This design was run with modified .lib files in place of the original ASAP7 PDK's. Gate delays, capacitances and power were changed (see the excerpt below), so these are not the results of the original ASAP7. The PDK's .lef, .gds and wire RC files are unchanged.

`config.mk`:
```
export PLATFORM = asap7
export DESIGN_NAME = fetch_unit_flat
export DESIGN_NICKNAME = d
export VERILOG_FILES = /design/src/rtl/fetch_unit_if.sv /design/src/rtl/fetch_unit.sv /design/src/flat_wrapper.sv
export SDC_FILE = /design/constraint.sdc
export NUM_CORES = 1
export LEC_CHECK = 0
export BUFFER_PORTS_ARGS = -buffer_cell BUFx4_ASAP7_75t_R
export CORE_MARGIN = 1
export CORE_UTILIZATION = 40
export CORNER = TC
export CTS_CLUSTER_SIZE = 10
export DETAILED_ROUTE_END_ITERATION = 6
export PLACE_DENSITY = 0.68
export SYNTH_ARGS = -nofsm -noshare
export SYNTH_HDL_FRONTEND = slang
export SYNTH_SLANG_ARGS = --single-unit
export TC_NLDM_LIB_FILES = /design/modified/asap7sc7p5t_AO_RVT_TT_nldm_211120.lib /design/modified/asap7sc7p5t_INVBUF_RVT_TT_nldm_220122.lib /design/modified/asap7sc7p5t_OA_RVT_TT_nldm_211120.lib /design/modified/asap7sc7p5t_SIMPLE_RVT_TT_nldm_211120.lib /design/modified/asap7sc7p5t_SEQ_RVT_TT_nldm_220123.lib
export TNS_END_PERCENT = 100
```
`constraint.sdc`:
```
# times in ps, capacitances in fF
create_clock -name clk -period 250 [get_ports clk]
set_input_delay 37.5 -clock clk [delete_from_list [all_inputs] [get_ports clk]]
set_output_delay 37.5 -clock clk [all_outputs]
set_load 2 [all_outputs]
```
`src/rtl/fetch_unit_if.sv`:
```
// Instruction-memory request/acknowledge bus between the fetch unit (master) and memory (slave).
interface fetch_unit_if #(
    parameter int ADDR_W  = 8,
    parameter int INSTR_W = 8
);
    logic               imem_req;
    logic [ADDR_W-1:0]  imem_addr;
    logic               imem_ack;
    logic [INSTR_W-1:0] imem_data;

    modport master (output imem_req, imem_addr, input imem_ack, imem_data);
    modport slave  (input imem_req, imem_addr, output imem_ack, imem_data);
endinterface

```
`src/rtl/fetch_unit.sv`:
```
// nRisc instruction-fetch stage: PC, req/ack fetch from instruction memory, instruction register.
// Optional macro FETCH_TIMEOUT_EN aborts a fetch after TIMEOUT unacknowledged cycles and flags erro.
module fetch_unit #(
    parameter int                 ADDR_W    = 8,
    parameter int                 INSTR_W   = 8,
    parameter logic [ADDR_W-1:0]  RESET_PC  = '0,
    parameter logic [INSTR_W-1:0] NOP_INSTR = 8'b00001000,
    parameter int                 TIMEOUT   = 15
) (
    input  logic               clk,
    input  logic               reset,
    input  logic               escritaPC,
    input  logic               pula,
    input  logic [ADDR_W-1:0]  alvo,
    fetch_unit_if.master       imem,
    output logic [INSTR_W-1:0] instru,
    output logic               instru_valid,
    output logic [ADDR_W-1:0]  pc,
    output logic               erro
);

    localparam logic [0:0] S_FETCH = 1'b0;
    localparam logic [0:0] S_EXEC  = 1'b1;

    logic [0:0]         state_q, state_d;
    logic [ADDR_W-1:0]  pc_q, pc_d;
    logic               req_q, req_d;
    logic [INSTR_W-1:0] instru_q, instru_d;
    logic               valid_q, valid_d;

`ifdef FETCH_TIMEOUT_EN
    localparam int              TMO_W    = (TIMEOUT > 1) ? $clog2(TIMEOUT) : 1;
    localparam logic [TMO_W-1:0] TMO_LAST = TMO_W'(TIMEOUT - 1);

    logic [TMO_W-1:0] tmo_q, tmo_d;
    logic             erro_q, erro_d;
`endif

    always_comb begin
        state_d  = state_q;
        pc_d     = pc_q;
        req_d    = req_q;
        instru_d = instru_q;
        valid_d  = valid_q;
`ifdef FETCH_TIMEOUT_EN
        tmo_d    = tmo_q;
        erro_d   = erro_q;
`endif
        case (state_q)
            S_FETCH: begin
                if (req_q && imem.imem_ack) begin
                    instru_d = imem.imem_data;
                    valid_d  = 1'b1;
                    req_d    = 1'b0;
                    state_d  = S_EXEC;
`ifdef FETCH_TIMEOUT_EN
                    tmo_d    = '0;
`endif
                end
`ifdef FETCH_TIMEOUT_EN
                // Give up on a silent memory: hand the core a NOP so it keeps running.
                else if (req_q && tmo_q == TMO_LAST) begin
                    instru_d = NOP_INSTR;
                    valid_d  = 1'b1;
                    erro_d   = 1'b1;
                    req_d    = 1'b0;
                    state_d  = S_EXEC;
                    tmo_d    = '0;
                end
`endif
                else begin
                    req_d = 1'b1;
`ifdef FETCH_TIMEOUT_EN
                    if (req_q) tmo_d = tmo_q + 1'b1;
`endif
                end
            end
            S_EXEC: begin
`ifdef FETCH_TIMEOUT_EN
                tmo_d = '0;
`endif
                if (escritaPC) begin
                    pc_d     = pula ? alvo : pc_q + 1'b1;
                    instru_d = NOP_INSTR;
                    valid_d  = 1'b0;
                    state_d  = S_FETCH;
                end
            end
            default: state_d = S_FETCH;
        endcase
    end

    always_ff @(posedge clk or negedge reset) begin
        if (!reset) begin
            state_q  <= S_FETCH;
            pc_q     <= RESET_PC;
            req_q    <= 1'b0;
            instru_q <= NOP_INSTR;
            valid_q  <= 1'b0;
        end else begin
            state_q  <= state_d;
            pc_q     <= pc_d;
            req_q    <= req_d;
            instru_q <= instru_d;
            valid_q  <= valid_d;
        end
    end

`ifdef FETCH_TIMEOUT_EN
    always_ff @(posedge clk or negedge reset) begin
        if (!reset) begin
            tmo_q  <= '0;
            erro_q <= 1'b0;
        end else begin
            tmo_q  <= tmo_d;
            erro_q <= erro_d;
        end
    end

    assign erro = erro_q;
`else
    logic unused_timeout;
    assign unused_timeout = (TIMEOUT != 0);
    assign erro = 1'b0;
`endif

    assign imem.imem_req  = req_q;
    assign imem.imem_addr = pc_q;
    assign instru         = instru_q;
    assign instru_valid   = valid_q;
    assign pc             = pc_q;

endmodule

```
`src/flat_wrapper.sv`:
```
// flat-port wrapper written by rule: the top's interface ports become plain ports
module fetch_unit_flat 
#(
    parameter int                 ADDR_W    = 8,
    parameter int                 INSTR_W   = 8,
    parameter logic [ADDR_W-1:0]  RESET_PC  = '0,
    parameter logic [INSTR_W-1:0] NOP_INSTR = 8'b00001000,
    parameter int                 TIMEOUT   = 15
)
  (clk, reset, escritaPC, pula, alvo, instru, instru_valid, pc, erro, imem_imem_req, imem_imem_addr, imem_imem_ack, imem_imem_data);
  fetch_unit_if #(.ADDR_W(ADDR_W), .INSTR_W(INSTR_W)) imem_i ();
  input  logic clk;
  input  logic reset;
  input  logic escritaPC;
  input  logic pula;
  input  logic [ADDR_W-1:0] alvo;
  output logic [INSTR_W-1:0] instru;
  output logic instru_valid;
  output logic [ADDR_W-1:0] pc;
  output logic erro;
  output wire logic [$bits(imem_i.imem_req)-1:0] imem_imem_req;
  output wire logic [$bits(imem_i.imem_addr)-1:0] imem_imem_addr;
  input wire logic [$bits(imem_i.imem_ack)-1:0] imem_imem_ack;
  input wire logic [$bits(imem_i.imem_data)-1:0] imem_imem_data;
  assign imem_imem_req = imem_i.imem_req;
  assign imem_imem_addr = imem_i.imem_addr;
  assign imem_i.imem_ack = imem_imem_ack;
  assign imem_i.imem_data = imem_imem_data;
  fetch_unit #(.ADDR_W(ADDR_W), .INSTR_W(INSTR_W), .RESET_PC(RESET_PC), .NOP_INSTR(NOP_INSTR), .TIMEOUT(TIMEOUT)) u_core (.clk(clk), .reset(reset), .escritaPC(escritaPC), .pula(pula), .alvo(alvo), .imem(imem_i), .instru(instru), .instru_valid(instru_valid), .pc(pc), .erro(erro));
endmodule
```
`asap7_excerpts/config.mk`:
```
# Excerpt of asap7/config.mk
# A value set with ?= is a default, which the design's own settings replace.
export DONT_USE_CELLS          = *x1p*_ASAP7* *xp*_ASAP7*
export DONT_USE_CELLS          += SDF* ICG*
export MIN_ROUTING_LAYER       ?= M2
export MIN_CLK_ROUTING_LAYER   ?= M4
export MAX_ROUTING_LAYER       ?= M7
```
`asap7_excerpts/tech.lef`:
```
# Excerpt of asap7/lef/asap7_tech_1x_201209.lef
LAYER M2
  TYPE ROUTING ;
  DIRECTION HORIZONTAL ;
  WIDTH 0.018 ;
  PITCH 0.045 0.036 ;
END M2
LAYER M3
  TYPE ROUTING ;
  DIRECTION VERTICAL ;
  PITCH 0.036 ;
  WIDTH 0.018 ;
END M3
LAYER M4
  TYPE ROUTING ;
  DIRECTION HORIZONTAL ;
  PITCH 0.048 ;
  WIDTH 0.024 ;
END M4
LAYER M5
  TYPE ROUTING ;
  DIRECTION VERTICAL ;
  PITCH 0.048 ;
  WIDTH 0.024 ;
END M5
LAYER M6
  TYPE ROUTING ;
  DIRECTION HORIZONTAL ;
  PITCH 0.064 ;
  WIDTH 0.032 ;
END M6
LAYER M7
  TYPE ROUTING ;
  DIRECTION VERTICAL ;
  PITCH 0.064 ;
  WIDTH 0.032 ;
  TYPE ROUTING ;
  DIRECTION VERTICAL ;
END M7
# Excerpt of asap7/lef/asap7sc7p5t_28_R_1x_220121a.lef
SITE asap7sc7p5t
  CLASS CORE ;
  SIZE 0.054 BY 0.270 ;
END asap7sc7p5t
```
`asap7_excerpts/setRC.tcl`:
```
# Excerpt of asap7/setRC.tcl
# Resistance in kohm and capacitance in fF, per um of wire. Final timing uses extracted values instead.
set_layer_rc -layer M2 -resistance 4.62311E-02 -capacitance 1.84542E-01
set_layer_rc -layer M3 -resistance 3.63251E-02 -capacitance 1.53955E-01
set_layer_rc -layer M4 -resistance 2.03083E-02 -capacitance 1.89434E-01
set_layer_rc -layer M5 -resistance 1.93005E-02 -capacitance 1.71593E-01
set_layer_rc -layer M6 -resistance 1.18619E-02 -capacitance 1.76146E-01
set_layer_rc -layer M7 -resistance 1.25311E-02 -capacitance 1.47030E-01
set_wire_rc -signal -resistance 3.23151E-02 -capacitance 1.73323E-01
set_wire_rc -clock -resistance 5.13971E-02 -capacitance 1.44549E-01
```
`asap7_excerpts/modified/cells.lib`:
```
/* Modified .lib (not the original ASAP7 values) */
/* An excerpt, not the whole library; the values are the modified ones that the flow read. It holds,
   for a selection of cell families, the type with the most total area after synthesis (run 1). Some
   cells of the worst setup path after synthesis (run 1) are included. Delay tables are given for
   some arcs of that path, cut to the rows and columns near its slews and loads. Where several
   tables fit an arc's edges, the slowest sets its delay; tables that set no delay on this path are
   left out. Further tables are examples, with their first few index points only. Units and nominal
   conditions, the same in each file, are given once. Other cells, attributes and tables are
   omitted. */
/* /design/modified/asap7sc7p5t_AO_RVT_TT_nldm_211120.lib (modified) */
library (asap7sc7p5t_AO_RVT_TT_nldm_211120) {
  delay_model : table_lookup;
  capacitive_load_unit (1,ff);
  leakage_power_unit : "1pW";
  time_unit : "1ps";
  voltage_unit : "1V";
  input_threshold_pct_fall : 50;
  input_threshold_pct_rise : 50;
  nom_voltage : 0.7;
  output_threshold_pct_fall : 50;
  output_threshold_pct_rise : 50;
  slew_lower_threshold_pct_fall : 10;
  slew_lower_threshold_pct_rise : 10;
  slew_upper_threshold_pct_fall : 90;
  slew_upper_threshold_pct_rise : 90;
  lu_table_template (delay_template_7x7_x1) {
    variable_1 : input_net_transition;
    variable_2 : total_output_net_capacitance;
  }
  cell (AO21x1_ASAP7_75t_R) {
    area : 0.08748;
    pin (Y) {
      direction : output;
      function : "(A1 * A2) + (B)";
      timing () {
        related_pin : "A2";
        timing_sense : positive_unate;
        timing_type : combinational;
        cell_fall (delay_template_7x7_x1) {
          index_1 ("5, 10, 20");
          index_2 ("0.72, 1.44");
          values ( \
            "10.3946, 12.0537", \
            "11.1765, 12.8376", \
            "12.8362, 14.4927" \
          );
        }
      }
    }
    pin (A1) {
      direction : input;
      capacitance : 0.644989;
    }
    pin (A2) {
      direction : input;
      capacitance : 0.661223;
    }
    pin (B) {
      direction : input;
      capacitance : 0.662055;
    }
  }
  cell (AO32x1_ASAP7_75t_R) {
    area : 0.11664;
    leakage_power () {
      value : 142.738;
    }
    pin (Y) {
      direction : output;
      function : "(A1 * A2 * A3) + (B1 * B2)";
      timing () {
        related_pin : "B1";
        timing_sense : positive_unate;
        timing_type : combinational;
        when : "(A1 * A2 * !A3 * B2)";
        cell_fall (delay_template_7x7_x1) {
          index_1 ("5, 10");
          index_2 ("0.72, 1.44, 2.88");
          values ( \
            "15.4738, 17.3532, 20.4997", \
            "16.2506, 18.1911, 21.2835" \
          );
        }
      }
    }
    pin (A1) {
      direction : input;
      capacitance : 0.582783;
    }
    pin (A2) {
      direction : input;
      capacitance : 0.483572;
    }
    pin (A3) {
      direction : input;
      capacitance : 0.539779;
    }
    pin (B1) {
      direction : input;
      capacitance : 0.513939;
    }
    pin (B2) {
      direction : input;
      capacitance : 0.465314;
    }
  }
}
/* /design/modified/asap7sc7p5t_INVBUF_RVT_TT_nldm_220122.lib (modified) */
library (asap7sc7p5t_INVBUF_RVT_TT_nldm_211120) {
  lu_table_template (delay_template_7x7_x1) {
    variable_1 : input_net_transition;
    variable_2 : total_output_net_capacitance;
  }
  power_lut_template (power_template_7x7_x1) {
    variable_1 : input_transition_time;
    variable_2 : total_output_net_capacitance;
  }
  cell (BUFx2_ASAP7_75t_R) {
    area : 0.0729;
    leakage_power () {
      value : 174.625;
    }
    pin (Y) {
      direction : output;
      function : "A";
      timing () {
        related_pin : "A";
        timing_sense : positive_unate;
        timing_type : combinational;
        cell_rise (delay_template_7x7_x1) {
          index_1 ("5, 10, 20");
          index_2 ("1.44, 2.88, 5.76");
          values ( \
            "9.5979, 11.477, 14.8632", \
            "10.6054, 12.445, 15.8933", \
            "12.4363, 14.2884, 17.6597" \
          );
        }
      }
      internal_power () {
        related_pin : "A";
        rise_power (power_template_7x7_x1) {
          index_1 ("5, 10, 20");
          index_2 ("1.44, 2.88, 5.76");
          values ( \
            "0.184221, 0.19303, 0.200986", \
            "0.180357, 0.188435, 0.197444", \
            "0.172315, 0.177472, 0.183256" \
          );
        }
      }
    }
    pin (A) {
      direction : input;
      capacitance : 0.454137;
    }
  }
  cell (INVx1_ASAP7_75t_R) {
    area : 0.04374;
    leakage_power () {
      value : 93.109;
    }
    pin (Y) {
      direction : output;
      function : "!A";
      timing () {
        related_pin : "A";
        timing_sense : negative_unate;
        timing_type : combinational;
        cell_rise (delay_template_7x7_x1) {
          index_1 ("5, 10, 20");
          index_2 ("0.72, 1.44");
          values ( \
            "4.90408, 6.98729", \
            "6.17655, 8.24729", \
            "8.23117, 10.8407" \
          );
        }
      }
    }
    pin (A) {
      direction : input;
      capacitance : 0.595131;
    }
  }
}
/* /design/modified/asap7sc7p5t_OA_RVT_TT_nldm_211120.lib (modified) */
library (asap7sc7p5t_OA_RVT_TT_nldm_211120) {
  lu_table_template (delay_template_7x7_x1) {
    variable_1 : input_net_transition;
    variable_2 : total_output_net_capacitance;
  }
  power_lut_template (power_template_7x7_x1) {
    variable_1 : input_transition_time;
    variable_2 : total_output_net_capacitance;
  }
  cell (OA21x2_ASAP7_75t_R) {
    area : 0.10206;
    leakage_power () {
      value : 170.709;
    }
    pin (Y) {
      direction : output;
      function : "(A1 * B) + (A2 * B)";
      timing () {
        related_pin : "A1";
        timing_sense : positive_unate;
        timing_type : combinational;
        cell_rise (delay_template_7x7_x1) {
          index_1 ("5, 10, 20");
          index_2 ("1.44, 2.88, 5.76");
          values ( \
            "13.883, 16.3104, 20.5234", \
            "14.8841, 17.3098, 21.5176", \
            "17.0628, 19.4517, 23.6669" \
          );
        }
      }
      internal_power () {
        related_pin : "B";
        when : "(!A1 * A2)";
        rise_power (power_template_7x7_x1) {
          index_1 ("5, 10, 20");
          index_2 ("1.44, 2.88, 5.76");
          values ( \
            "0.185363, 0.19432, 0.203408", \
            "0.181411, 0.190098, 0.199419", \
            "0.176945, 0.180967, 0.19109" \
          );
        }
      }
    }
    pin (A1) {
      direction : input;
      capacitance : 0.471481;
    }
    pin (A2) {
      direction : input;
      capacitance : 0.497157;
    }
    pin (B) {
      direction : input;
      capacitance : 0.486756;
    }
  }
}
/* /design/modified/asap7sc7p5t_SIMPLE_RVT_TT_nldm_211120.lib (modified) */
library (asap7sc7p5t_SIMPLE_RVT_TT_nldm_211120) {
  lu_table_template (delay_template_7x7_x1) {
    variable_1 : input_net_transition;
    variable_2 : total_output_net_capacitance;
  }
  cell (AND3x1_ASAP7_75t_R) {
    area : 0.08748;
    leakage_power () {
      value : 172.3;
    }
    pin (Y) {
      direction : output;
      function : "(A * B * C)";
      timing () {
        related_pin : "A";
        timing_sense : positive_unate;
        timing_type : combinational;
        cell_rise (delay_template_7x7_x1) {
          index_1 ("5, 10");
          index_2 ("0.72, 1.44");
          values ( \
            "17.3035, 20.2916", \
            "18.3272, 21.3527" \
          );
        }
      }
    }
    pin (A) {
      direction : input;
      capacitance : 0.636935;
    }
    pin (B) {
      direction : input;
      capacitance : 0.597256;
    }
    pin (C) {
      direction : input;
      capacitance : 0.596473;
    }
  }
  cell (NAND2x1_ASAP7_75t_R) {
    area : 0.08748;
    leakage_power () {
      value : 104.921;
    }
    pin (Y) {
      direction : output;
      function : "(!A) + (!B)";
      timing () {
        related_pin : "A";
        timing_sense : negative_unate;
        timing_type : combinational;
        cell_rise (delay_template_7x7_x1) {
          index_1 ("5, 10");
          index_2 ("0.72, 1.44, 2.88");
          values ( \
            "5.29232, 6.80406, 9.75263", \
            "6.16717, 7.72854, 10.6673" \
          );
        }
      }
    }
    pin (A) {
      direction : input;
      capacitance : 0.980281;
    }
    pin (B) {
      direction : input;
      capacitance : 0.980428;
    }
  }
  cell (NOR2x1_ASAP7_75t_R) {
    area : 0.08748;
    leakage_power () {
      value : 105.04;
    }
    pin (Y) {
      direction : output;
      function : "(!A * !B)";
      timing () {
        related_pin : "A";
        timing_sense : negative_unate;
        timing_type : combinational;
        cell_rise (delay_template_7x7_x1) {
          index_1 ("5, 10");
          index_2 ("0.72, 1.44, 2.88");
          values ( \
            "8.35653, 10.8827, 15.8593", \
            "9.71036, 12.2565, 17.2589" \
          );
        }
      }
    }
    pin (A) {
      direction : input;
      capacitance : 0.931265;
    }
    pin (B) {
      direction : input;
      capacitance : 0.945977;
    }
  }
  cell (OR3x1_ASAP7_75t_R) {
    area : 0.08748;
    leakage_power () {
      value : 155.095;
    }
    pin (Y) {
      direction : output;
      function : "(A) + (B) + (C)";
    }
    pin (A) {
      direction : input;
      capacitance : 0.561934;
    }
    pin (B) {
      direction : input;
      capacitance : 0.525409;
    }
    pin (C) {
      direction : input;
      capacitance : 0.525681;
    }
  }
  cell (OR4x1_ASAP7_75t_R) {
    area : 0.10206;
    pin (Y) {
      direction : output;
      function : "(A) + (B) + (C) + (D)";
      timing () {
        related_pin : "C";
        timing_sense : positive_unate;
        timing_type : combinational;
        cell_fall (delay_template_7x7_x1) {
          index_1 ("20, 40");
          index_2 ("1.44, 2.88, 5.76, 11.52");
          values ( \
            "25.8778, 29.8311, 36.4582, 48.2809", \
            "28.1849, 32.1318, 38.7457, 50.5891" \
          );
        }
      }
      timing () {
        related_pin : "D";
        timing_sense : positive_unate;
        timing_type : combinational;
        cell_fall (delay_template_7x7_x1) {
          index_1 ("20, 40");
          index_2 ("0.72, 1.44, 2.88");
          values ( \
            "23.7294, 26.1769, 30.1352", \
            "25.7767, 28.217, 32.1553" \
          );
        }
      }
    }
    pin (A) {
      direction : input;
      capacitance : 0.566366;
    }
    pin (B) {
      direction : input;
      capacitance : 0.524262;
    }
    pin (C) {
      direction : input;
      capacitance : 0.520388;
    }
    pin (D) {
      direction : input;
      capacitance : 0.53887;
    }
  }
  cell (TIEHIx1_ASAP7_75t_R) {
    area : 0.04374;
    leakage_power () {
      value : 0.876833;
    }
    pin (H) {
      direction : output;
      function : "1";
    }
  }
}
/* /design/modified/asap7sc7p5t_SEQ_RVT_TT_nldm_220123.lib (modified) */
library (asap7sc7p5t_SEQ_RVT_TT_nldm_220123) {
  lu_table_template (delay_template_7x7) {
    variable_1 : input_net_transition;
    variable_2 : total_output_net_capacitance;
  }
  power_lut_template (passive_power_template_7x1) {
    variable_1 : input_transition_time;
  }
  cell (DFFASRHQNx1_ASAP7_75t_R) {
    area : 0.37908;
    leakage_power () {
      value : 349.152;
    }
    pin (QN) {
      direction : output;
      function : "IQN";
      timing () {
        related_pin : "CLK";
        timing_sense : non_unate;
        timing_type : rising_edge;
        cell_fall (delay_template_7x7) {
          index_1 ("5, 10, 20");
          index_2 ("1.44, 2.88, 5.76");
          values ( \
            "31.9732, 36.9689, 44.3549", \
            "32.9218, 37.92, 45.306", \
            "34.7693, 39.7684, 47.1557" \
          );
        }
      }
    }
    pin (CLK) {
      direction : input;
      capacitance : 0.472157;
      internal_power () {
        when : "(!D * !RESETN * !SETN * !QN)";
        rise_power (passive_power_template_7x1) {
          index_1 ("5, 10, 20");
          values ( \
            "0.469945, 0.46483, 0.456241" \
          );
        }
      }
    }
    pin (D) {
      direction : input;
      capacitance : 0.572913;
    }
    pin (RESETN) {
      direction : input;
      capacitance : 0.754586;
    }
    pin (SETN) {
      direction : input;
      capacitance : 1.10104;
    }
    ff (IQN,IQNN) {
      clear : "!SETN";
      clocked_on : "CLK";
      next_state : "!D";
      preset : "!RESETN";
    }
  }
}
```
# results with the modified .lib
Word-level counts from Yosys, hierarchy flattened:

Cells that the tools add are included.

* flip-flop bits (word level): 19
* latch bits: 0
* bits in writable memories: 0
* memory bits (read-only): 0
* output and inout bits: 27
* memories: 0

* $add $sub $neg: 1
* multipliers: 0
* div/mod/pow operators: 0
* order comparisons: 0
* equality and inequality tests: 2
* shifts and indexed selects: 0
* multiplexer cells: 11
* bitwise operators: 1
* reduce and logical (&&, ||, !) cells: 3

Operators by type and width (number)
* 2-to-1 mux 8 bit: 3
* one-hot mux 8 bit (2 select lines): 1
* adder 8 x 1 -> 8 bit, second input constant: 1
* 2-to-1 mux 1 bit: 5
* one-hot mux 1 bit (2 select lines): 2
* AND reduction 2 bit: 2
* != test 2 x 1 -> 1 bit, second input constant: 1
* != test 2 bit, second input constant: 1
* logical AND 1 bit: 1
* NOT 1 bit: 1

Logic depth before layout (Yosys ltp):

Gate-level depths: netlist (run 1).

* depth after elaboration: 3
* mapped depth: 5

Least setup slack after synthesis (run 1):

No wires, ideal clock.

* path type: register -> register
* from: reg u_core.pc_q[2], in the netlist u_core.imem.imem_addr[2]
* to: reg u_core.pc_q[7], in the netlist u_core.imem.imem_addr[7]
* data arrival time: 119.0 ps
* required time: 245.8 ps
* setup slack: 126.8 ps
* stages on the path, launching flop included: 5
* path buffers: 0
* period minus slack after synthesis: 123.2 ps
* cell sequence: DFFASRHQNx1 -> OR4x1 -> OR4x1 -> AO21x1 -> AO32x1

* word-level cells in the longest chain between the ends: 2

RTL lines
* from (decl): line fetch_unit.sv:26 `logic [ADDR_W-1:0] pc_q, pc_d;`
* from (signal assigned): line fetch_unit.sv:102 `pc_q <= pc_d;`
* adder 8 x 1 -> 8 bit: line fetch_unit.sv:83 `pc_d = pula ? alvo : pc_q + 1'b1;`
* 2-to-1 mux 8 bit: line fetch_unit.sv:83

Every way passes these cells.
A chain may end at the register's enable or synchronous reset.

Final worst setup path (run 1):

* from: reg u_core.state_q
* to: reg u_core.instru_q[3], in the netlist u_core.instru[3]

* word-level cells in the longest chain between the ends: 3
* elaborated cells on any way between the ends: 5
* those cells by class: eq/ne: 2; mux: 1; bitwise: 1; reduce/logical: 1

RTL lines
* from (decl): line fetch_unit.sv:25 `logic [0:0] state_q, state_d;`
* from (signal assigned): line fetch_unit.sv:101 `state_q <= state_d;`
* NOT 1 bit: line fetch_unit.sv:49 `case (state_q)`
* != test 2 x 1 -> 1 bit (no source line)
* AND reduction 2 bit (no source line)
* to (signal assigned): line fetch_unit.sv:104 `instru_q <= instru_d;`
* to (decl): line fetch_unit.sv:28 `logic [INSTR_W-1:0] instru_q, instru_d;`

Several ways; a longest one is shown, not always the timed one.

Use of the excerpt's cells after synthesis (run 1):

Cells by type
* DFFASRHQNx1: number 19, total area 7.203 µm²
* OA21x2: number 11, total area 1.123 µm²
* BUFx2: number 13, total area 0.948 µm²
* INVx1: number 21, total area 0.919 µm²
* AO32x1: number 6, total area 0.700 µm²
* AO21x1: number 7, total area 0.612 µm²
* OR3x1: number 6, total area 0.525 µm²
* NOR2x1: number 5, total area 0.437 µm²
* AND3x1: number 4, total area 0.350 µm²
* OR4x1: number 2, total area 0.204 µm²
* NAND2x1: number 1, total area 0.087 µm²
* TIEHIx1: number 1, total area 0.044 µm²
* types not in the excerpt (10): number 20, total area 2.260 µm²
* total: number 116, total area 15.411 µm²

Worst setup path after synthesis (run 1), arc by arc:

No wires, ideal clock.

* path type: register -> register
* launch clock arrival: 0.0 ps

Arcs
* DFFASRHQNx1: pins CLK -> QN, edges rise -> fall, slew at the input 0.0 ps, load capacitance 3.22 fF, arc delay 36.9 ps, output arrival 36.9 ps
* OR4x1: pins C -> Y, edges fall -> fall, slew at the input 22.2 ps, load capacitance 4.10 fF, arc delay 32.9 ps, output arrival 69.8 ps
* OR4x1: pins D -> Y, edges fall -> fall, slew at the input 21.9 ps, load capacitance 0.66 fF, arc delay 23.7 ps, output arrival 93.5 ps
* AO21x1: pins A2 -> Y, edges fall -> fall, slew at the input 8.2 ps, load capacitance 0.51 fF, arc delay 10.4 ps, output arrival 103.9 ps
* AO32x1: pins B1 -> Y, edges fall -> fall, slew at the input 4.9 ps, load capacitance 0.57 fF, arc delay 15.1 ps, output arrival 119.0 ps

* data arrival time: 119.0 ps
* required time: 245.8 ps
* setup slack: 126.8 ps

# results with the modified .lib
==> results.toml, run 1 <==
[status]
status = "complete, no violations"

[cts]
clk_latency_ps = 24
cts_setup_buffers = 0
root_buffer = "BUFx2"
cts_tree = "done"
hold_buffers = 0
cts_sinks = 19
cts_htree_levels = 1
post_cts_resize_count = 0
cts.clk_slew.worst_paths_ps = 19
numCtsBuffers = 3
clock_path_buffers = 2

[final_layout]
nets = 191
fin_util_pct = 58.5
drive_above_1_share_pct = 37.3
final_cells = 213
antenna_cells = 0
area_growth_pct = 38.7

[floorplanning]
rows = 22
die_y_um = 8.21
initial_core_util_pct = 42.1
ioPinCount = 48
die_w_um = 8.21
coreArea_um2 = 36.6
die-area_um2 = 67.4

[power_and_ir_drop]
p_sw_uw = 205
swShare_pct = 29.7
internal-power_uw = 484
pwr-share-clk_pct = 6.9
comb_power_share_pct = 47.0
power.leakage_nw = 18.4
ir_drop_v = 0.00720
p_total_uw = 689
p_seq_share_pct = 46.1
power_density_nw_per_um2 = 32200

[sta]
fin_skew_ps = 1.75
max_freq_mhz = 6470
setup_viol = 0
timing.hold.ws_ps = 16.8
finalMaxSlewViolations = 0
max_slew_margin_pct = 70.0
period_needed_ps = 154
finalHoldViolations = 0
worst_pin_slew_ps = 96.1
period_share_pct = 61.8
rsz0062_at_grt = "no"
finalSetupTns_ps = 0

[global_route]
grtUsageTotal_pct = 6.04
m3_usage_pct = 11.3
global_route.usage.m4_pct = 2.33
grt_max_degree = 20
grt_overflow = 0
use_m2_pct = 13.1
grt_pass1_vias = 1171
grt_first_pass_wirelength_um = 520
top_usage_layer = "M2"

[critical_path]
r2r_end = "u_core.instru[3]"
crit-reg2reg-launch = "u_core.state_q"
worst-setup-path-type = "reg2reg"
ff2ff_path_depth = 4
end_kind = "flop"
startpoint_type = "flop"
cp.required_ps = 270
reg2reg_slack_ps = 96
critPathMaxFanout = 19
cp.arrival_ps = 175

[route]
avgViaCountPerCell = 5.76
vias = 1227
wirelength_um = 321
antenna_left = 0
firstDrtPassIters = 2
drtIter0Drc = 5
wire_per_inst_um = 1.51
drc = 0

[yosys]
yosysWarningCount = 1
syn_inst = 116
yosys.area.top_type = "DFFASRHQNx1"
ys_ff_latch = 19
ys_seq_area_share_pct = 46.7
syn_area_um2 = 15.4
ys_types = 22
synth_top_area_share_pct = 46.7
avgSynthCellArea_um2 = 0.133
synth_area_leaders = "DFFASRHQNx1 (47%), OA21x2 (7.3%), OAI21x1 (6.8%), BUFx2 (6.1%), INVx1 (6.0%)"

[flow_run]
drv_cap = 0

[place]
port_buffers = 46
hpwl_um = 258
globalplace.congestion = 0.483
dp.cells = 209

[worst_hold_path]
hold_class = "in2async"
Yosys cell counts (all sizes together):
library cell  count
AO221             1
OR4               2
AOI21             1
AND2              1
INV              21
AND5              1
OAI22             1
OA21             11
TIEHI             1
TIELO             1
AND3              4
NOR2              5
OAI21             9
AO21              7
DFFASRHQN        19
OA211             1
BUF              15
AO22              2
NAND2             1
AO32              6
OR3               6
per-layer routing:
metal | wire length [um] | part of all wire, %
M4 | 31 | 9.7
M7 | 0 | 0
M3 | 146 | 45
M2 | 119 | 37
M6 | 0 | 0
M5 | 24 | 7.5
flip-flops by register name, summed over array words and instances (netlist names):
signal and cells:
u_core.imem.imem_addr 8, u_core.instru 8, u_core.imem.imem_req 1, u_core.instru_valid 1, u_core.state_q 1
worst max-delay path by stage:
stage                             startpoint                  endpoint  slack, ps
floorplan           u_core.imem.imem_addr[2]  u_core.imem.imem_addr[7]        127
finish                        u_core.state_q          u_core.instru[3]         96
detailed placement            u_core.state_q          u_core.instru[3]         97
CTS                           u_core.state_q          u_core.instru[3]         95
global placement              u_core.state_q          u_core.instru[3]         99
global route                  u_core.state_q          u_core.instru[3]         89
cell families after synthesis:
| family | after synthesis | share of synthesized area (%) |
|---|---|---|
| other | 2 | 0.568 |
| AO/OA/AOI/OAI | 39 | 27.7 |
| buffers and inverters | 36 | 13.2 |
| flip-flops | 19 | 46.7 |
| AND/OR/NAND/NOR | 20 | 11.7 |
power by group through the flow:
stage | Sequential, mW | Clock [mW] | Combinational (mW)
2_1_floorplan | 0.316 | 0 | 0.220
3_3_place_gp | 0.321 | 0 | 0.324
3_5_place_dp | 0.322 | 0 | 0.327
4_1_cts | 0.318 | 0.0484 | 0.327
5_1_grt | 0.321 | 0.0508 | 0.337
6_report | 0.318 | 0.0478 | 0.324
final cells by class:
type,instances,area (um^2)
Clock buffer,4,0.321
Fill cell,236,15.2
Inverter,21,0.919
Multi-Input combinational cell,59,6.08
Sequential cell,19,7.20
Tap cell,44,1.28
Tie cell,20,0.875
Timing Repair Buffer,46,4.69
through the flow:
| step | worst slack, ps | instance area [um^2] |
|---|---|---|
| finish | 95.5 | 21.4 |
| global route | 88.7 | 21.4 |
| CTS | 94.6 | 21.4 |
| detailed placement | 96.9 | 21.1 |
| global placement | 99.2 | 21.1 |
| floorplan | 127 | 16.2 |
placed cells by master, fill, tap and decap left out:
cell          n
BUFx4        47
INVx1        21
DFFASRHQNx1  19
TIEHIx1      19
OA21x2       11
OAI21x1       9
AO21x1        7
OR3x1         6
AO32x1        6
NOR2x1        5
AND3x1        4
BUFx2         3
OR4x1         2
AO22x1        2
AND2x2        1
NAND2x1       1
AND5x1        1
AO221x1       1
AOI21x1       1
OAI22x1       1
OA211x2       1
TIELOx1       1
worst max-delay path: stages (launching register included):
cell	delay, ps
DFFASRHQNx1	37
INVx1	22
OR3x1	51
AND3x1	31
NOR2x1	8
Note: power is estimated with default switching activity, not from simulation.
==> run 2: changes to the inputs <==
Clock period 250 ps to 150 ps, I/O delays scaled along.
# results with the modified .lib
==> run 2 against run 1 <==
Compared with the run above:
- utilization up 0.96 points
- clock-buffer cell count down 1
- non-clock buffer count up 4
- hold slack worse by 8.7 ps
- design area up 1.6%
- combinational power up 73%
- global-route usage up 0.38 points
- sequential power up 65%
- clock skew up 0.83 ps
- setup slack worse by 75 ps
- sequential share of layout area down 0.54 points
- critical path type unchanged
==> results.toml, run 2 (synthesis gave the netlist of run 1 again) <==
[status]
status = "complete, no violations"

[sta]
rsz0062_at_grt = "no"
finalMaxSlewViolations = 0
worst_pin_slew_ps = 44.5
fin_skew_ps = 2.58
period_needed_ps = 130
period_share_pct = 86.3
max_slew_margin_pct = 86.1
finalSetupTns_ps = 0
max_freq_mhz = 7720
finalHoldViolations = 0
timing.hold.ws_ps = 8.15
setup_viol = 0

[cts]
cts_tree = "done"
root_buffer = "BUFx2"
cts_htree_levels = 1
cts_sinks = 19
clk_latency_ps = 25
cts_setup_buffers = 0
cts.clk_slew.worst_paths_ps = 20
clock_path_buffers = 2
numCtsBuffers = 3

[global_route]
grt_first_pass_wirelength_um = 554
grtUsageTotal_pct = 6.42
grt_pass1_vias = 1238
grt_overflow = 0
grt_max_degree = 20

[floorplanning]
rows = 22
coreArea_um2 = 36.6
die_y_um = 8.21
ioPinCount = 48
initial_core_util_pct = 42.1
die_w_um = 8.21
die-area_um2 = 67.4

[critical_path]
critPathMaxFanout = 9
worst-setup-path-type = "reg2reg"
cp.arrival_ps = 147
critPathMaxStageDelay_ps = 37
startpoint_type = "flop"
end_kind = "flop"
critPathTopFamily = "flip-flops"
cp.required_ps = 167
slowest_stage = "DFFASRHQNx1"
cp_cell_sequence = "INVx1 > AND2x2 > BUFx3 > OAI21x1 > OA21x2"
cp_num_buf_inv = 2

[place]
port_buffers = 46
globalplace.congestion = 0.487
hpwl_um = 274

[final_layout]
nets = 195
antenna_cells = 0
drive_above_1_share_pct = 38.7
final_common_cell = "BUFx4"
area_growth_pct = 41.0
mostFrequentLayoutCells = "BUFx4 (46), INVx1 (21), DFFASRHQNx1 (19), TIEHIx1 (19), OA21x2 (11)"

[route]
drt-m2-wl_um = 123
wire_per_inst_um = 1.56
routed.top_layer = "M5"
antenna_left = 0
wl_m4_um = 29
wirelength_um = 339
drc = 0
drtIter0Drc = 8
firstDrtPassIters = 2
avgViaCountPerCell = 5.82
m3RoutedLength_um = 159
vias = 1264

[power_and_ir_drop]
power.leakage_nw = 19.1
ir_drop_v = 0.0108
power_density_nw_per_um2 = 53300

[flow_run]
drv_cap = 0

[worst_hold_path]
hold_class = "in2async"
run 2: changes by cell type in the layout (fill, tap and decap cells not counted), sizes merged:
cell,change
BUF,+3
INV,+1
run 2: cell type report:
type,count,area (um^2)
Clock buffer,3,0.219
Tie cell,20,0.875
Sequential cell,19,7.20
Clock inverter,1,0.0583
Multi-Input combinational cell,59,6.08
Inverter,21,0.919
Tap cell,44,1.28
Timing Repair Buffer,50,5.09
Fill cell,204,14.8
run 2: report_power, final:
| part | switching, mW | internal (mW) |
|---|---|---|
| registers | 0.0645 | 0.461 |
| logic | 0.236 | 0.324 |
| clock network | 0.0466 | 0.0247 |
| total | 0.347 | 0.810 |
run 2: worst paths after layout:
kind	start	end	slack, ps	cells after the start
max reg2reg	u_core.state_q	u_core.instru[1]	20	5
max	u_core.state_q	u_core.instru[1]	20	5
max in group asynchronous	reset	u_core.instru[3]	125	2
min	reset	u_core.instru[4]	8	2
min reg2reg	u_core.instru_valid	u_core.instru_valid	31	1
min in group clk	escritaPC	u_core.state_q	9	2
run 2: timing repair:
item,in CTS,in global routing
hold endpoints to repair,0,1
gates resized for setup,0,0
hold buffers,0,1
run 2: through the flow:
step,cell area [um^2],instances,power (mW),utilization (%),setup slack (ps)
final,21.7,217,1.16,59.4,20.5
after global routing,21.7,217,1.20,59.4,15.6
after global placement,21.4,212,1.09,58.5,23.2
after detailed placement,21.4,212,1.10,58.5,21.2
after CTS,21.7,216,1.17,59.2,20.3
after floorplan,16.2,134,0.893,-,26.8
run 2: routing by layer:
layer | vias up | global-route usage (%)
M7 | - | 0
M6 | 0 | 0
M5 | 0 | 3.35
M4 | 30 | 2.33
M3 | 92 | 12.7
M2 | 665 | 13.3
M1 | 477 | -
==> run 3: changes to the inputs <==
Settings changed: MAX_ROUTING_LAYER from default to M5.
# results with the modified .lib
==> run 3 against run 2 <==
Compared with the run above:
- register-to-register slack about the same
- critical path depth down 1
- clock-buffer cell count unchanged
- final cell count unchanged
- global-route usage up 2.1 points
- maximum frequency down 0.48%
- die area unchanged
- sequential share of layout area about the same
- hold slack worse by 1.1 ps
- non-clock buffer count unchanged
- critical path type unchanged
==> results.toml, run 3 (synthesis gave the netlist of run 1 again) <==
[status]
status = "complete, no violations"

[sta]
period_share_pct = 86.8
fin_skew_ps = 2.56
finalMaxSlewViolations = 0
finalHoldViolations = 0
timing.hold.ws_ps = 7.02
period_needed_ps = 130
max_freq_mhz = 7680
max_slew_margin_pct = 86.0
finalSetupTns_ps = 0
worst_pin_slew_ps = 44.8
rsz0062_at_grt = "no"
setup_viol = 0

[floorplanning]
coreArea_um2 = 36.6
die_w_um = 8.21
die_y_um = 8.21
die-area_um2 = 67.4
ioPinCount = 48
rows = 22
initial_core_util_pct = 42.1

[place]
hpwl_um = 273
dpl_cell_area_um2 = 21.4
dp.cells = 212
port_buffers = 46
globalplace.congestion = 0.546

[critical_path]
critPathMaxFanout = 6
worst-setup-path-type = "reg2reg"
cp.required_ps = 173
end_kind = "flop"
reg2reg_slack_ps = 20
ff2ff_path_depth = 4
cp.arrival_ps = 153
startpoint_type = "flop"

[route]
avgViaCountPerCell = 5.77
wire_per_inst_um = 1.55
wirelength_um = 336
drc = 0
firstDrtPassIters = 2
vias = 1253
antenna_left = 0
drtIter0Drc = 20

[final_layout]
final_common_cell = "BUFx4"
drive_above_1_share_pct = 38.7
area_growth_pct = 41.2
antenna_cells = 0
mostFrequentLayoutCells = "BUFx4 (46), INVx1 (21), DFFASRHQNx1 (19), TIEHIx1 (19), OA21x2 (11)"
stdcell_area_um2 = 21.8
nets = 195
final_cells = 217

[cts]
cts_tree = "done"
cts_setup_buffers = 0
cts.clk_slew.worst_paths_ps = 21
post_cts_resize_count = 0
cts_sinks = 19
root_buffer = "BUFx2"
clock_path_buffers = 2
clk_latency_ps = 25
numCtsBuffers = 3
cts_htree_levels = 1

[worst_hold_path]
hold_class = "in2async"

[power_and_ir_drop]
power.leakage_nw = 19.2
p_total_mw = 1.16
power_density_nw_per_um2 = 53500
ir_drop_v = 0.0113

[global_route]
grt_pass1_vias = 1233
grtUsageTotal_pct = 8.47
grt_overflow = 0
grt_max_degree = 20
grt_first_pass_wirelength_um = 564

[flow_run]
drv_cap = 0
## run 3: changes by cell type in the layout (fill, tap and decap cells not counted)
cell,change
INVx2,-1
INVx4,+1
## run 3: critical path: stages (launching register included)
cell and delay, ps:
DFFASRHQNx1 42, OR4x1 34, OR4x1 25, AO21x1 11, AO32x1 15
## run 3: timing repair
item                                    in CTS  in global routing
hold buffers                                 1                  0
endpoints found under the setup margin       0                  0
hold endpoints to repair                     2                  0
## run 3: final cells by class
class                      count  area [um^2]
fill                         212         14.8
sequential                    19         7.20
multi-input combinational     59         6.08
timing repair buffer          50         5.09
tap                           44         1.28
inverter                      21        0.919
tie                           20        0.875
clock buffer                   3        0.219
clock inverter                 1       0.0875
## run 3: where the power goes
part,switching [mW],internal [mW]
Sequential,0.0645,0.461
Combinational,0.236,0.324
Clock,0.0514,0.0269
Total,0.351,0.812
## run 3: final timing paths
path | end | from
max in group asynchronous | u_core.instru[3] | reset
min in group clk | u_core.state_q | escritaPC
min reg2reg | u_core.instru_valid | u_core.instru_valid
min | u_core.instru[4] | reset
max | u_core.imem.imem_addr[7] | u_core.imem.imem_addr[1]
max reg2reg | u_core.imem.imem_addr[7] | u_core.imem.imem_addr[1]
## run 3: through the flow
step           worst slack [ps]  util [%]
2_1_floorplan              26.8         -
3_3_place_gp               23.1      58.5
3_5_place_dp               21.5      58.5
4_1_cts                    20.2      59.5
5_1_grt                    16.1      59.5
6_report                   19.9      59.5
## run 3: routing by layer
layer / global-route usage [%] / wire, um / up-vias
M1: - / - / 477
M2: 13.6 / 126 / 668
M3: 12.7 / 157 / 78
M4: 2.21 / 26 / 30
M5: 3.54 / 26 / 0
M6: - / 0 / 0
M7: - / 0 / -
